$ cat src/rtl/intersection_ctrl.sv
// Two-road intersection scheduler: car heads, pedestrian crossings,
// all-red clearance and night flashing mode, timed in tick pulses.
module intersection_ctrl #(
  parameter int GREEN_MIN = 10,
  parameter int GREEN_MAX = 30,
  parameter int YELLOW_T  = 3,
  parameter int ALLRED_T  = 2,
  parameter int WALK_T    = 8
) (
  input  logic       clk,
  input  logic       rst,
  input  logic       tick,
  input  logic       sens_a,
  input  logic       sens_b,
  input  logic       btn_ped_a,
  input  logic       btn_ped_b,
  input  logic       night,
  output logic [2:0] light_a,
  output logic [2:0] light_b,
  output logic       ped_a,
  output logic       ped_b,
  output logic [1:0] req_pend,
  output logic [2:0] phase
);

  if (GREEN_MIN < 1 || GREEN_MIN > 255 ||
      GREEN_MAX < 1 || GREEN_MAX > 255 ||
      YELLOW_T  < 1 || YELLOW_T  > 255 ||
      ALLRED_T  < 1 || ALLRED_T  > 255 ||
      WALK_T    < 1 || WALK_T    > 255 ||
      GREEN_MIN > GREEN_MAX || WALK_T > GREEN_MIN) begin : g_illegal
    $error("intersection_ctrl: illegal timing parameters");
  end

  localparam logic [8:0] G_MIN = 9'(GREEN_MIN);
  localparam logic [8:0] G_MAX = 9'(GREEN_MAX);
  localparam logic [8:0] Y_T   = 9'(YELLOW_T);
  localparam logic [8:0] AR_T  = 9'(ALLRED_T);
  localparam logic [7:0] W_T   = 8'(WALK_T);

  typedef enum logic [2:0] {
    A_GREEN   = 3'd0,
    A_YELLOW  = 3'd1,
    ALLRED_AB = 3'd2,
    B_GREEN   = 3'd3,
    B_YELLOW  = 3'd4,
    ALLRED_BA = 3'd5,
    FLASH     = 3'd6
  } state_t;

  state_t     state, state_nx;
  logic [7:0] timer, timer_nx;
  logic       req_a, req_a_nx;
  logic       req_b, req_b_nx;
  logic       walk, walk_nx;
  logic       flash, flash_nx;
  logic [8:0] t1;
  logic       walking_a, walking_b;

  assign t1 = {1'b0, timer} + 9'd1;
  assign walking_a = (state == B_GREEN) && walk && (timer < W_T);
  assign walking_b = (state == A_GREEN) && walk && (timer < W_T);

  always_ff @(posedge clk) begin
    if (rst) begin
      state <= ALLRED_BA;
      timer <= '0;
      req_a <= 1'b0;
      req_b <= 1'b0;
      walk  <= 1'b0;
      flash <= 1'b0;
    end else begin
      state <= state_nx;
      timer <= timer_nx;
      req_a <= req_a_nx;
      req_b <= req_b_nx;
      walk  <= walk_nx;
      flash <= flash_nx;
    end
  end

  always_comb begin
    state_nx = state;
    unique case (state)
      A_GREEN:
        if (tick && ((t1 >= G_MIN && (sens_b || req_a)) || t1 == G_MAX))
          state_nx = A_YELLOW;
      B_GREEN:
        if (tick && ((t1 >= G_MIN && (sens_a || req_b)) || t1 == G_MAX))
          state_nx = B_YELLOW;
      A_YELLOW:
        if (tick && t1 == Y_T) state_nx = ALLRED_AB;
      B_YELLOW:
        if (tick && t1 == Y_T) state_nx = ALLRED_BA;
      ALLRED_AB:
        if (tick && t1 == AR_T) state_nx = night ? FLASH : B_GREEN;
      ALLRED_BA:
        if (tick && t1 == AR_T) state_nx = night ? FLASH : A_GREEN;
      FLASH:
        if (!night) state_nx = ALLRED_BA;
      default:
        state_nx = ALLRED_BA;
    endcase
  end

  // A press on the green-entry edge is served right away, not latched.
  always_comb begin
    req_a_nx = req_a | (btn_ped_a & ~walking_a);
    req_b_nx = req_b | (btn_ped_b & ~walking_b);
    timer_nx = timer;
    walk_nx  = walk;
    flash_nx = flash;
    if (state_nx != state) begin
      timer_nx = '0;
      walk_nx  = 1'b0;
      flash_nx = (state_nx == FLASH);
      if (state_nx == B_GREEN && (req_a || btn_ped_a)) begin
        walk_nx  = 1'b1;
        req_a_nx = 1'b0;
      end
      if (state_nx == A_GREEN && (req_b || btn_ped_b)) begin
        walk_nx  = 1'b1;
        req_b_nx = 1'b0;
      end
    end else if (tick) begin
      timer_nx = timer + 8'd1;
      if (state == FLASH) flash_nx = ~flash;
    end
  end

  always_comb begin
    light_a = 3'b100;
    light_b = 3'b100;
    unique case (state)
      A_GREEN:  light_a = 3'b001;
      A_YELLOW: light_a = 3'b010;
      B_GREEN:  light_b = 3'b001;
      B_YELLOW: light_b = 3'b010;
      FLASH: begin
        light_a = flash ? 3'b010 : 3'b000;
        light_b = flash ? 3'b010 : 3'b000;
      end
      default: ;
    endcase
  end

  assign ped_a    = ~walking_a;
  assign ped_b    = ~walking_b;
  assign req_pend = {req_b, req_a};
  assign phase    = state;

endmodule

$ cat config.mk
export PLATFORM = ihp-sg13g2
export DESIGN_NAME = intersection_ctrl
export DESIGN_NICKNAME = d
export VERILOG_FILES = /design/src/rtl/intersection_ctrl.sv
export SDC_FILE = /design/constraint.sdc
export NUM_CORES = 1
export LEC_CHECK = 0
export ABC_AREA = 1
export BUFFER_PORTS_ARGS = -buffer_cell sg13g2_buf_2
export CORE_ASPECT_RATIO = 0.9
export CORE_UTILIZATION = 40
export CTS_CLUSTER_SIZE = 8
export DETAILED_ROUTE_END_ITERATION = 10
export PLACE_DENSITY = 0.69
export SLEW_MARGIN = 25
export SYNTH_ARGS = -nofsm -noshare
export SYNTH_HDL_FRONTEND = slang
export SYNTH_SLANG_ARGS = --single-unit
$ cat constraint.sdc
create_clock -name clk -period 2.39 [get_ports clk]
set_clock_uncertainty 0.15 [all_clocks]
set_input_delay 0 -clock clk [delete_from_list [all_inputs] [get_ports clk]]
set_output_delay 0 -clock clk [all_outputs]
set_load 0.03 [all_outputs]
$ cat ihp-sg13g2_excerpts/config.mk
# From ihp-sg13g2/config.mk (excerpt)
# The design's config.mk overrides what is set with ?=.
export DONT_USE_CELLS += \
sg13g2_lgcp_1 \
sg13g2_sighold \
sg13g2_slgcp_1 \
sg13g2_dfrbp_2
export IO_PLACER_V ?= Metal2
export IO_PLACER_H ?= Metal3
export CORE_MARGIN ?= 17.5
export PLACE_DENSITY ?= 0.65
export MIN_ROUTING_LAYER    ?= Metal2
export MAX_ROUTING_LAYER    ?= Metal5
$ cat ihp-sg13g2_excerpts/tech.lef
# From ihp-sg13g2/lef/sg13g2_tech.lef (excerpt)
LAYER Metal2
  TYPE ROUTING ;
  DIRECTION VERTICAL ;
  PITCH 0.48 ;
  WIDTH 0.20 ;
END Metal2
LAYER Metal3
  TYPE ROUTING ;
  DIRECTION HORIZONTAL ;
  PITCH 0.42 ;
  WIDTH 0.20 ;
END Metal3
LAYER Metal4
  TYPE ROUTING ;
  DIRECTION VERTICAL ;
  PITCH 0.48 ;
  WIDTH 0.20 ;
END Metal4
LAYER Metal5
  TYPE ROUTING ;
  DIRECTION HORIZONTAL ;
  PITCH 0.42 ;
  WIDTH 0.20 ;
END Metal5
# From ihp-sg13g2/lef/sg13g2_stdcell.lef (excerpt)
SITE CoreSite
  CLASS CORE ;
  SIZE 0.48 BY 3.78 ;
END CoreSite
$ cat ihp-sg13g2_excerpts/setRC.tcl
# From ihp-sg13g2/setRC.tcl (excerpt)
# kohm/um and pF/um, for estimates until the routed wires are extracted.
set_layer_rc -layer Metal2 -resistance 2.53519E-03 -capacitance 1.69121E-04
set_layer_rc -layer Metal3 -resistance 1.54329E-03 -capacitance 1.82832E-04
set_layer_rc -layer Metal4 -resistance 6.31424E-04 -capacitance 1.66454E-04
set_layer_rc -layer Metal5 -resistance 6.84051E-04 -capacitance 8.57431E-05
set_wire_rc -signal -resistance 2.07259E-03 -capacitance 1.73072E-04
set_wire_rc -clock -resistance 2.48603E-03 -capacitance 1.44812E-04
$ cat ihp-sg13g2_excerpts/cells.lib
/* Parts of the Liberty data used for synthesis and timing (excerpt, values as in the source).
   Cells: for some kinds of gate, the type with the most instances after synthesis (run 1). It also
   covers part of the worst setup path after synthesis (run 1). Delay tables are given for some arcs
   of that path, cut to the rows and columns near its slews and loads. Further tables are examples,
   with their first few index points only. Other cells, attributes and tables are omitted. */
/* ihp-sg13g2/lib/sg13g2_stdcell_typ_1p20V_25C.lib */
library (sg13g2_stdcell_typ_1p20V_25C) {
  delay_model : table_lookup;
  capacitive_load_unit (1,pf);
  leakage_power_unit : "1pW";
  time_unit : "1ns";
  voltage_unit : "1V";
  nom_temperature : 25;
  nom_voltage : 1.2;
  operating_conditions (sg13g2_stdcell_typ_1p20V_25C) {
    process : 1;
    temperature : 25;
    voltage : 1.2;
  }
  power_lut_template (POWER_7x7ds1) {
    variable_1 : input_transition_time;
    variable_2 : total_output_net_capacitance;
  }
  lu_table_template (TIMING_DELAY_7x7ds1) {
    variable_1 : input_net_transition;
    variable_2 : total_output_net_capacitance;
  }
  power_lut_template (passive_POWER_7x1ds1) {
    variable_1 : input_transition_time;
  }
  cell (sg13g2_a21oi_1) {
    area : 9.072;
    pin (Y) {
      direction : "output";
      function : "!((A1*A2)+B1)";
      max_capacitance : 0.3;
      timing () {
        related_pin : "A1";
        timing_sense : negative_unate;
        timing_type : combinational;
        cell_fall (TIMING_DELAY_7x7ds1) {
          index_1 ("0.0186, 0.0966");
          index_2 ("0.001, 0.0234, 0.039");
          values ( \
            "0.0394872, 0.134277, 0.198303", \
            "0.0686326, 0.176287, 0.240891" \
          );
        }
      }
    }
    pin (A1) {
      direction : "input";
      capacitance : 0.00301392;
    }
    pin (A2) {
      direction : "input";
      capacitance : 0.00304949;
    }
    pin (B1) {
      direction : "input";
      capacitance : 0.00287829;
    }
  }
  cell (sg13g2_buf_4) {
    area : 14.5152;
    pin (X) {
      direction : "output";
      function : "A";
      max_capacitance : 1.2;
      timing () {
        related_pin : "A";
        timing_sense : positive_unate;
        timing_type : combinational;
        cell_fall (TIMING_DELAY_7x7ds1) {
          index_1 ("0.0186, 0.0966");
          index_2 ("0.001, 0.0936");
          values ( \
            "0.0624446, 0.126646", \
            "0.0998451, 0.165055" \
          );
        }
      }
    }
    pin (A) {
      direction : "input";
      capacitance : 0.00370215;
    }
  }
  cell (sg13g2_dfrbpq_1) {
    area : 48.9888;
    cell_leakage_power : 510.516;
    pin (Q) {
      direction : "output";
      function : "IQ";
      max_capacitance : 0.3;
    }
    pin (CLK) {
      direction : "input";
      capacitance : 0.00276968;
      internal_power () {
        rise_power (passive_POWER_7x1ds1) {
          index_1 ("0.0186, 0.0966");
          values ( \
            "0.0110468, 0.0106605" \
          );
        }
      }
    }
    pin (D) {
      direction : "input";
      capacitance : 0.00141962;
    }
    pin (RESET_B) {
      direction : "input";
      capacitance : 0.00508666;
    }
    ff (IQ,IQN) {
      clear : "RESET_B'";
      clocked_on : "CLK";
      next_state : "D";
    }
  }
  cell (sg13g2_inv_1) {
    area : 5.4432;
    cell_leakage_power : 63.0032;
    pin (Y) {
      direction : "output";
      function : "!(A)";
      max_capacitance : 0.3;
    }
    pin (A) {
      direction : "input";
      capacitance : 0.00286745;
    }
  }
  cell (sg13g2_nand2_1) {
    area : 7.2576;
    cell_leakage_power : 81.2456;
    pin (Y) {
      direction : "output";
      function : "!(A*B)";
      max_capacitance : 0.3;
      timing () {
        related_pin : "B";
        timing_sense : negative_unate;
        timing_type : combinational;
        cell_rise (TIMING_DELAY_7x7ds1) {
          index_1 ("0.0186, 0.0966, 0.174");
          index_2 ("0.001, 0.0234");
          values ( \
            "0.0264791, 0.090237", \
            "0.0522366, 0.133473", \
            "0.0659379, 0.1681" \
          );
        }
      }
      internal_power () {
        related_pin : "B";
        rise_power (POWER_7x7ds1) {
          index_1 ("0.0186, 0.0966, 0.174");
          index_2 ("0.001, 0.0234");
          values ( \
            "0.00191815, 0.00206323", \
            "0.00176814, 0.00192937", \
            "0.00188254, 0.00186873" \
          );
        }
      }
    }
    pin (A) {
      direction : "input";
      capacitance : 0.00288593;
    }
    pin (B) {
      direction : "input";
      capacitance : 0.00297812;
    }
  }
  cell (sg13g2_nor2_1) {
    area : 7.2576;
    cell_leakage_power : 82.9235;
    pin (Y) {
      direction : "output";
      function : "!(A+B)";
      max_capacitance : 0.3;
    }
    pin (A) {
      direction : "input";
      capacitance : 0.00304068;
    }
    pin (B) {
      direction : "input";
      capacitance : 0.00291906;
    }
  }
  cell (sg13g2_nor2b_2) {
    area : 12.7008;
    pin (Y) {
      direction : "output";
      function : "!(A+!B_N)";
      max_capacitance : 0.6;
      timing () {
        related_pin : "A";
        timing_sense : negative_unate;
        timing_type : combinational;
        cell_rise (TIMING_DELAY_7x7ds1) {
          index_1 ("0.0186, 0.0966, 0.174");
          index_2 ("0.001, 0.0468");
          values ( \
            "0.0307219, 0.166918", \
            "0.0513053, 0.202243", \
            "0.0617032, 0.235822" \
          );
        }
      }
    }
    pin (A) {
      direction : "input";
      capacitance : 0.00567165;
    }
    pin (B_N) {
      direction : "input";
      capacitance : 0.00268047;
    }
  }
}
; Use of the excerpt's cells after synthesis (run 1)
[synth_cell_usage]
columns = cell_type, n, area_um2
row1 = nand2_1, 47, 341.1
row2 = nor2_1, 19, 137.9
row3 = inv_1, 17, 92.5
row4 = dfrbpq_1, 15, 734.8
row5 = a21oi_1, 12, 108.9
row6 = nor2b_2, 5, 63.5
row7 = buf_4, 4, 58.1
row8 = other types (17), 81, 829.2
row9 = all cells, 200, 2366.0

; Cell delays on the worst setup path before layout (run 1)
; OpenSTA, ideal clock, no wires.
[synth_path_start]
kind = register -> register
launch_clk_at_ns = 0.0000
[synth_path_arcs]
columns = cell_type, pins, edges, in_slew_ns, fanout, load_pF, arc_delay_ns, t_out_ns
row1 = dfrbpq_1, CLK -> Q, rise -> rise, 0.0000, 5, 0.0198, 0.2020, 0.2020
row2 = nand2_2, A -> Y, rise -> fall, 0.0894, 3, 0.0167, 0.0876, 0.2896
row3 = nor2_2, A -> Y, fall -> rise, 0.0714, 4, 0.0132, 0.0943, 0.3839
row4 = nand4_1, A -> Y, rise -> fall, 0.0781, 4, 0.0140, 0.1842, 0.5682
row5 = nand2_1, A -> Y, fall -> rise, 0.1902, 1, 0.0060, 0.0806, 0.6487
row6 = nand2_2, B -> Y, rise -> fall, 0.0654, 3, 0.0140, 0.0782, 0.7270
row7 = nor3_2, C -> Y, fall -> rise, 0.0585, 5, 0.0173, 0.1332, 0.8602
row8 = nand3_1, A -> Y, rise -> fall, 0.1470, 1, 0.0029, 0.0933, 0.9534
row9 = nand2_1, B -> Y, fall -> rise, 0.0706, 2, 0.0058, 0.0600, 1.0134
row10 = nand3_1, A -> Y, rise -> fall, 0.0468, 1, 0.0055, 0.0815, 1.0949
row11 = nor2b_2, A -> Y, fall -> rise, 0.0758, 2, 0.0059, 0.0616, 1.1564
row12 = a21oi_1, A1 -> Y, rise -> fall, 0.0528, 1, 0.0058, 0.0740, 1.2304
row13 = nor2_2, A -> Y, fall -> rise, 0.0721, 4, 0.0117, 0.0896, 1.3201
row14 = nand3_1, A -> Y, rise -> fall, 0.0699, 1, 0.0036, 0.0770, 1.3971
row15 = buf_4, A -> X, fall -> fall, 0.0626, 8, 0.0438, 0.1135, 1.5106
row16 = nor3_2, C -> Y, fall -> rise, 0.0486, 1, 0.0014, 0.0571, 1.5677
[synth_path_end]
arrival_time_ns = 1.5677
required_time_ns = 2.1143
slack_ns = 0.5466

==> run_results.csv, run 1 <==
group,metric,value,unit
global_routing,overflow,0,
logic_synthesis,yosys.area.top_type,"dfrbpq_1",
timing,worst_slack,0.226,ns
critical_path,ff2ff_setup_slack,0.23,ns
clocking,clockBufferDepth,2,
die,start_util,43.1,%
clocking,h-tree-depth,2,
logic_synthesis,ys_seq_area_share,31.1,%
timing,tightest_slew,0.392,ns
routing,drcViolationCount,0,
logic_synthesis,synthDominantCellAreaShare,31.1,%
critical_path,r2r-end,"timer[2]$_SDFFE_PP0P_",
routing,ant_nets,0,
clocking,cts_tree,"done",
placed_design,routabilityCongestion,0.485,
placed_design,place_ws,0.179,ns
routing,vias_per_cell,5.52,
logic_synthesis,yosysMostFrequentCell,"nand2_1",
timing,min_period_over_period,90.6,%
logic_synthesis,avgSynthCellArea,11.8,sq um
die,dieArea,12500,sq um
clocking,clkLatencyLatePin,0.19,ns
critical_path,worstReg2RegStart,"timer[1]$_SDFFE_PP0P_",
critical_path,crit_fanout,8,
timing,slew_headroom,84.4,%
timing,tns,0,ns
status,status,"completed",
clocking,cts-root-buf,"buf_4",
routing,drt_iter0_drc,77,
placed_design,io_buffers,20,
final_layout,num_antenna_cells,0,
logic_synthesis,synthTopCellsByArea,"dfrbpq_1 31%, nand2_1 14%, nand3_1 6.9%, nor2_1 5.8%, a21oi_1 4.6%",
power,cellLeakagePower,180,nW
critical_path,worstSetupPathType,"reg2reg",
routing,post_drt_wl_per_cell,18.4,um
timing,timing.fmax,462,MHz
timing,setup_viol,0,
die,core-area,5490,sq um
die,io-pin-count,21,
critical_path,crit_start,"timer[1]$_SDFFE_PP0P_",
routing,firstDrtPassIters,4,
timing,slew_violations,0,
critical_path,worstRegToRegCells,15,
job,maxCapViolCount,0,
global_routing,antenna_found_initial,0,
logic_synthesis,synth_ff_type,"dfrbpq_1",
power,p_per_area,336,nW/um^2
logic_synthesis,yosysWarnings,1,
die,taps,0,
logic_synthesis,synth_seq_cells,15,
global_routing,grt_max_degree,9,
die,num_rows,18,
routing,vias,1347,
final_layout,layout-drive-gt1-share,21.7,%
global_routing,grt_pass1_wl,7450,um
logic_synthesis,synth_cell_types,24,
placed_design,dp.cells,232,
clocking,clk_pin_slew,0.03,ns
timing,layout_min_cycle_time,2.16,ns
die,die_w,116,um
critical_path,start_kind,"flip-flop",
critical_path,endpoint_kind,"flip-flop",
power,vdd_drop_max,3220,uV
logic_synthesis,synthTopCellsByCount,"47 x nand2_1, 19 x nor2_1, 18 x nand3_1",
logic_synthesis,syn_area,2370,sq um
final_layout,finalNonFillerCells,244,
critical_path,endpoint,"timer[2]$_SDFFE_PP0P_",
timing,rsz0062_at_grt,"no",
placed_design,hpwl,3680,um
die,fp.dieH,108,um
routing,wirelength,4490,um
logic_synthesis,synthCells,200,
clocking,numCtsBuffers,5,
global_routing,first_global_vias,1365,
global_routing,grt_use_total,5.32,%
clocking,cts_sinks,15,
final_layout,nNetsFinal,253,
hold_path,hold_path_class,"in2reg",
timing,drv_fanout,0,
critical_path,cp.required,2.29,ns
critical_path,arrival,2.07,ns
timing,hold_viol_final,0,
final_layout,syn_to_final_growth,16.9,%
==> through the flow <==
step	util, %	power [mW]	cell area (sq um)	hold slack, ns
after global placement	47.5	0.784	2610	0.0262
after global routing	50.4	0.988	2770	0.105
after detailed placement	47.5	0.783	2610	0.0186
final	50.4	0.929	2770	0.0892
after floorplan	-	0.706	2470	-0.0913
after CTS	50.1	0.928	2750	0.0861
==> cell usage in the layout (no fill, tap or decap), types with 7 or more instances in the layout <==
cell and count:
a21oi_1 12, buf_2 22, dfrbpq_1 15, inv_1 18
nand2_1 47, nand2_2 8, nand3_1 18, nor2_1 19
o21ai_1 7, tiehi 15
==> logic make-up after synthesis <==
logic type | count (synthesis) | synth area share [%]
and+or+nand+nor | 130 | 47.9
buffers and inverters | 26 | 7.90
DFF | 15 | 31.1
other | 1 | 0.307
xor gates and xnor gates | 6 | 3.68
AOI/OAI and AO/OA | 22 | 9.13
==> worst min-delay path by stage <==
| stage | startpoint | to | cells past startpoint |
|---|---|---|---|
| floorplan | rst | req_a$_SDFF_PP0_ | 1 |
| global placement | rst | req_a$_SDFF_PP0_ | 2 |
| CTS | btn_ped_a | walk$_SDFFE_PP0P_ | 6 |
| global route | btn_ped_a | walk$_SDFFE_PP0P_ | 6 |
| finish | btn_ped_a | walk$_SDFFE_PP0P_ | 6 |
| detailed placement | rst | req_a$_SDFF_PP0_ | 2 |
==> what timing repair did <==
item | in CTS | in global routing
setup buffers | 0 | 2
setup endpoints to repair | 0 | 8
hold buffers | 4 | 0
resized for setup | 0 | 1
hold endpoints to repair | 8 | 0
==> critical path: stages (launching register included) <==
cell	delay, ns
dfrbpq_1	0.23
nand2_2	0.10
nor2_2	0.11
nand4_1	0.14
buf_2	0.13
nand2_1	0.04
nand2_2	0.08
nor3_2	0.16
nand4_1	0.16
inv_1	0.10
nor2_1	0.07
nand3_1	0.06
nor2b_2	0.17
nand3_1	0.10
buf_2	0.15
nor3_2	0.08
==> power breakdown <==
part | internal, mW | total, mW | switching [mW]
clock network | 0.0777 | 0.138 | 0.0601
logic | 0.147 | 0.369 | 0.222
registers | 0.392 | 0.422 | 0.0302
==> state kept, by name (all words and copies together), names as in the netlist <==
register and flops:
timer 8, walk 1, req_b 1, req_a 1
phase 3, flash 1
==> area by class of cell <==
type	count	area [sq um]
flip-flops and latches	15	735
clock inverters	1	5.44
repair buffers	30	294
fillers	346	2720
clock buffers	5	72.6
inverters	20	114
multi-input cells	158	1440
tie cells	15	109
==> layer usage <==
metal,GRT usage (%),vias to the layer above,wire (um)
Metal5,0,-,0
Metal2,12.7,601,2160
Metal3,9.14,18,2270
Metal1,-,728,-
Metal4,0,0,70
Power figures use the tool's default switching activity.
==> inputs of run 2 (changes only) <==
- PLACE_DENSITY: 0.69 -> 0.63
==> run 2 against run 1 <==
Fmax decreased by 2.1%. Clock power grew 3%. Power is 0.18% higher. Wire length grew 9.1%. Critical endpoint unchanged. Largest power group unchanged.
==> run_results.csv, run 2 (synthesis results as in run 1) <==
group,metric,value,unit
die,dieArea,12500,sq um
routing,vias_per_cell,5.71,
timing,drv_fanout,0,
power,clkPwrFrac,15.3,%
die,fp.dieH,108,um
routing,wirelength,4900,um
timing,min_period_over_period,92.5,%
global_routing,grt_max_degree,9,
power,vdd_drop_max,3140,uV
placed_design,routabilityCongestion,0.491,
timing,hold_viol_final,0,
die,io-pin-count,21,
critical_path,worstSetupPathType,"reg2reg",
final_layout,syn_to_final_growth,16.9,%
clocking,numCtsBuffers,5,
power,p_per_area,336,nW/um^2
timing,setup_viol,0,
placed_design,io_buffers,20,
final_layout,num_antenna_cells,0,
timing,slew_headroom,83.9,%
timing,tightest_slew,0.403,ns
clocking,clkLatencyLatePin,0.18,ns
global_routing,overflow,0,
global_routing,first_global_vias,1415,
die,core-area,5490,sq um
die,taps,0,
power,pwr-share-seq,45.3,%
die,num_rows,18,
die,start_util,43.1,%
timing,fin_hold_ws,0.0803,ns
final_layout,final_cell_mix,"47 x nand2_1, 21 x buf_2, 19 x nor2_1",
power,swShare,33.7,%
job,maxCapViolCount,0,
clocking,clockBufferDepth,2,
power,power_switching,0.314,mW
clocking,cts_sinks,15,
final_layout,mostFrequentLayoutCell,"nand2_1",
critical_path,arrival,2.11,ns
hold_path,hold_path_class,"in2reg",
routing,firstDrtPassIters,4,
power,p_comb_share,39.5,%
clocking,clk_pin_slew,0.04,ns
critical_path,endpoint_kind,"flip-flop",
clocking,h-tree-depth,2,
clocking,cts-root-buf,"buf_4",
global_routing,antenna_found_initial,0,
global_routing,grt_pass1_wl,7850,um
timing,timing.fmax,452,MHz
placed_design,hpwl,3870,um
final_layout,final_cell_area,2770,sq um
critical_path,crit_fanout,8,
critical_path,cp.required,2.29,ns
routing,drt_iter0_drc,70,
routing,vias,1387,
power,cellLeakagePower,180,nW
final_layout,nNetsFinal,252,
status,status,"completed",
routing,drcViolationCount,0,
timing,layout_min_cycle_time,2.21,ns
placed_design,place_area,2610,sq um
die,die_w,116,um
power,power.internal,0.616,mW
routing,ant_nets,0,
final_layout,largest-register,"timer",
critical_path,start_kind,"flip-flop",
final_layout,layout-drive-gt1-share,21.8,%
timing,slew_violations,0,
clocking,cts_tree,"done",
final_layout,largest_reg_flops,8,
routing,post_drt_wl_per_cell,20.2,um
global_routing,grt_use_total,5.63,%
final_layout,fillers,342,
[run 2: cell count changes in the layout (fill, tap and decap cells not counted), sizes merged]
cell,delta
buf,-1
[run 2: power groups by stage]
stage               Sequential [mW]  Clock [mW]  Combinational, mW
floorplan                     0.425           0              0.282
global placement              0.425           0              0.363
detailed placement            0.424           0              0.357
CTS                           0.421       0.147              0.362
global route                  0.425       0.158              0.410
finish                        0.421       0.142              0.367
[run 2: layer usage]
metal	wire, um	global-route usage (%)	up-vias
Metal5	0	0	-
Metal4	72	0	0
Metal3	2490	9.62	21
Metal2	2340	13.5	642
Metal1	-	-	724
[run 2: stage by stage]
| stage | cells | setup TNS (ns) | util, % | total power [mW] | setup WS, ns |
|---|---|---|---|---|---|
| 4_1_cts | 242 | 0 | 50.1 | 0.930 | 0.126 |
| 3_3_place_gp | 232 | 0 | 47.5 | 0.788 | 0.221 |
| 5_1_grt | 243 | -0.0155 | 50.4 | 0.993 | -0.0155 |
| 2_1_floorplan | 214 | 0 | - | 0.706 | 0.547 |
| 3_5_place_dp | 232 | 0 | 47.5 | 0.781 | 0.158 |
| 6_report | 243 | 0 | 50.4 | 0.930 | 0.179 |
[run 2: path summary, 6_finish.rpt]
check	end	slack [ns]	depth (start not counted)	start
setup / recovery	timer[2]$_SDFFE_PP0P_	0.18	15	timer[0]$_SDFFE_PP0P_
hold / removal	req_a$_SDFF_PP0_	0.08	5	night
setup reg to reg	timer[2]$_SDFFE_PP0P_	0.18	15	timer[0]$_SDFFE_PP0P_
hold reg to reg	req_a$_SDFF_PP0_	0.19	2	req_a$_SDFF_PP0_
[run 2: critical path, stage by stage, from the launching register on]
cell and delay, ns:
dfrbpq_1 0.23, nand2_2 0.12, nor2_2 0.13, nand4_1 0.13, buf_4 0.12, nand2_1 0.04
nand2_2 0.08, nor3_2 0.16, nand4_1 0.20, inv_1 0.11, nor2_1 0.07, nand3_1 0.05
nor2b_2 0.16, nand3_1 0.10, buf_2 0.15, nor3_2 0.08
[run 2: layout make-up]
cell class | count | area [sq um] | share of cell area (%)
Multi-Input combinational cell | 158 | 1440 | 52.0
Timing Repair Buffer | 29 | 292 | 10.6
Inverter | 20 | 114 | 4.13
Clock buffer | 5 | 72.6 | 2.62
Sequential cell | 15 | 735 | 26.6
Tie cell | 15 | 109 | 3.94
Clock inverter | 1 | 5.44 | 0.197
[run 2: timing repair]
item                                   CTS  global route
endpoints found under the hold margin    8             0
resized for setup                        0             1
setup buffers                            0             1
hold buffers                             4             0
setup endpoints to repair                0             8
==> inputs of run 3 (changes only) <==
- CORE_UTILIZATION: 40 -> 46
- PLACE_DENSITY: 0.63 -> 0.7
==> run 3 against run 2 <==
Sequential share of layout area about the same. Critical endpoint unchanged. Sequential power about the same. Cell area about the same. Combinational power increased by 2%. Via count decreased by 2.3%. Largest power group unchanged. Setup slack improved by 0.076 ns. Wire length decreased by 7.0%. Clock-buffer cell count unchanged. Non-clock buffer count unchanged. Highest routed layer unchanged. Clock power about the same.
==> run_results.csv, run 3 (synthesis results as in run 1) <==
group,metric,value,unit
status,status,"completed",
die,core-area,4810,sq um
job,maxCapViolCount,0,
critical_path,cp_top_family,"simple AND/OR/NAND/NOR gates",
power,p_per_area,337,nW/um^2
routing,vias_per_cell,5.58,
critical_path,cp.required,2.29,ns
routing,drcViolationCount,0,
critical_path,arrival,2.04,ns
timing,drv_fanout,0,
critical_path,crit_buf_inv,1,
final_layout,layout-drive-gt1-share,21.4,%
critical_path,path_cells,"nand2_2 > nor2_2 > nand4_1 > nand2_1 > nand2_2 > nor3_2 > nand3_1 > nand2_1 > nand3_1 > nor2b_2 > a21oi_1 > nor2_2 > nand3_1 > buf_4 > nor3_2",
routing,vias,1355,
power,cellLeakagePower,136,nW
global_routing,grt_max_degree,9,
final_layout,nNetsFinal,252,
final_layout,final_cell_mix,"47 x nand2_1, 20 x buf_2, 19 x nor2_1",
critical_path,ff2ff_setup_slack,0.25,ns
critical_path,cp_common_cell,"nand3_1",
die,fp.dieH,103,um
clocking,clockBufferDepth,2,
placed_design,hpwl,3740,um
timing,fin_hold_ws,0.0692,ns
critical_path,worstRegToRegCells,15,
timing,layout_min_cycle_time,2.14,ns
critical_path,endpoint_kind,"flip-flop",
global_routing,overflow,0,
global_routing,antenna_found_initial,0,
final_layout,syn_to_final_growth,16.8,%
critical_path,cp_slowest_cell,"dfrbpq_1",
hold_path,hp-start,"btn_ped_a",
final_layout,fillers,293,
power,vdd_drop_max,4800,uV
timing,tightest_slew,0.256,ns
timing,tns,0,ns
final_layout,largest-register,"timer",
power,total_power,0.933,mW
die,dieArea,11400,sq um
placed_design,routabilityCongestion,0.474,
die,io-pin-count,21,
final_layout,mostFrequentLayoutCell,"nand2_1",
timing,slew_violations,0,
critical_path,start_kind,"flip-flop",
global_routing,grt_pass1_wl,7710,um
hold_path,hold_path_class,"in2reg",
die,start_util,49.2,%
placed_design,io_buffers,20,
routing,ant_nets,0,
final_layout,largest_reg_flops,8,
hold_path,holdPathEnd,"walk$_SDFFE_PP0P_",
clocking,cts_tree,"done",
clocking,clkLatencyLatePin,0.18,ns
final_layout,num_antenna_cells,0,
critical_path,crit_fanout,8,
global_routing,first_global_vias,1346,
timing,hold_viol_final,0,
routing,firstDrtPassIters,4,
critical_path,r2r-end,"timer[2]$_SDFFE_PP0P_",
critical_path,cp_slowest_stage_delay,0.23,ns
routing,post_drt_wl_per_cell,18.8,um
critical_path,worstReg2RegStart,"timer[0]$_SDFFE_PP0P_",
clocking,numCtsBuffers,5,
hold_path,holdPathStages,6,
timing,rsz0062_at_grt,"no",
die,taps,0,
clocking,h-tree-depth,2,
die,die_w,111,um
die,num_rows,17,
timing,min_period_over_period,89.4,%
timing,timing.fmax,468,MHz
routing,wirelength,4560,um
critical_path,worstSetupPathType,"reg2reg",
routing,drt_iter0_drc,83,
clocking,cts_sinks,15,
clocking,clk_pin_slew,0.04,ns
timing,slew_headroom,89.8,%
global_routing,grt_use_total,5.95,%
clocking,cts-root-buf,"buf_4",
timing,setup_viol,0,
clocking,cts_resized,0,
==> run 3: cell count changes in the layout (fill, tap and decap cells not counted) <==
cell,before,now
buf_1,3,4
buf_2,21,20
==> run 3: tightest hold or removal path, delay by kind of cell <==
kind / cells / cell delay, ns
simple gates: 4 / 0.23
compound gates: 1 / 0.08
buf+inv: 1 / 0.06
==> run 3: worst max-delay path by stage <==
stage / end / cells past startpoint / from
finish: timer[2]$_SDFFE_PP0P_ / 15 / timer[0]$_SDFFE_PP0P_
global route: timer[2]$_SDFFE_PP0P_ / 15 / timer[0]$_SDFFE_PP0P_
CTS: timer[2]$_SDFFE_PP0P_ / 15 / timer[0]$_SDFFE_PP0P_
detailed placement: timer[2]$_SDFFE_PP0P_ / 13 / timer[0]$_SDFFE_PP0P_
global placement: timer[2]$_SDFFE_PP0P_ / 13 / timer[0]$_SDFFE_PP0P_
floorplan: timer[2]$_SDFFE_PP0P_ / 15 / timer[0]$_SDFFE_PP0P_
==> run 3: power by group <==
| part | total (mW) | switching [mW] | internal (mW) |
|---|---|---|---|
| combinational | 0.373 | 0.222 | 0.151 |
| sequential | 0.420 | 0.0287 | 0.391 |
| clock | 0.139 | 0.0614 | 0.0778 |
==> run 3: per-layer routing <==
metal	track usage, %	wire length, um	vias up
Metal5	0	0	-
Metal4	0	132	0
Metal3	10.2	2240	32
Metal2	14.0	2190	593
Metal1	-	-	730
==> run 3: layout make-up <==
cell class              count  area [sq um]  share of cell area (%)
inverters                  20           114                    4.14
clock inverters             1          5.44                   0.197
clock buffers               5          72.6                    2.63
repair buffers             29           290                    10.5
tie cells                  15           109                    3.94
flip-flops and latches     15           735                    26.6
multi-input cells         158          1440                    52.0
==> run 3: what timing repair did <==
action,4_1_cts,5_1_grt
hold buffers,4,0
setup buffers,1,0
hold endpoints to repair,8,0
setup endpoints to repair,1,0
==> run 3: metrics by stage <==
stage	cell area [sq um]	instances	setup slack, ns	util, %
CTS	2760	243	0.267	57.4
global route	2760	243	0.000543	57.4
detailed placement	2610	232	0.00125	54.1
global placement	2610	232	0.0400	54.1
finish	2760	243	0.254	57.4
floorplan	2470	214	0.547	-
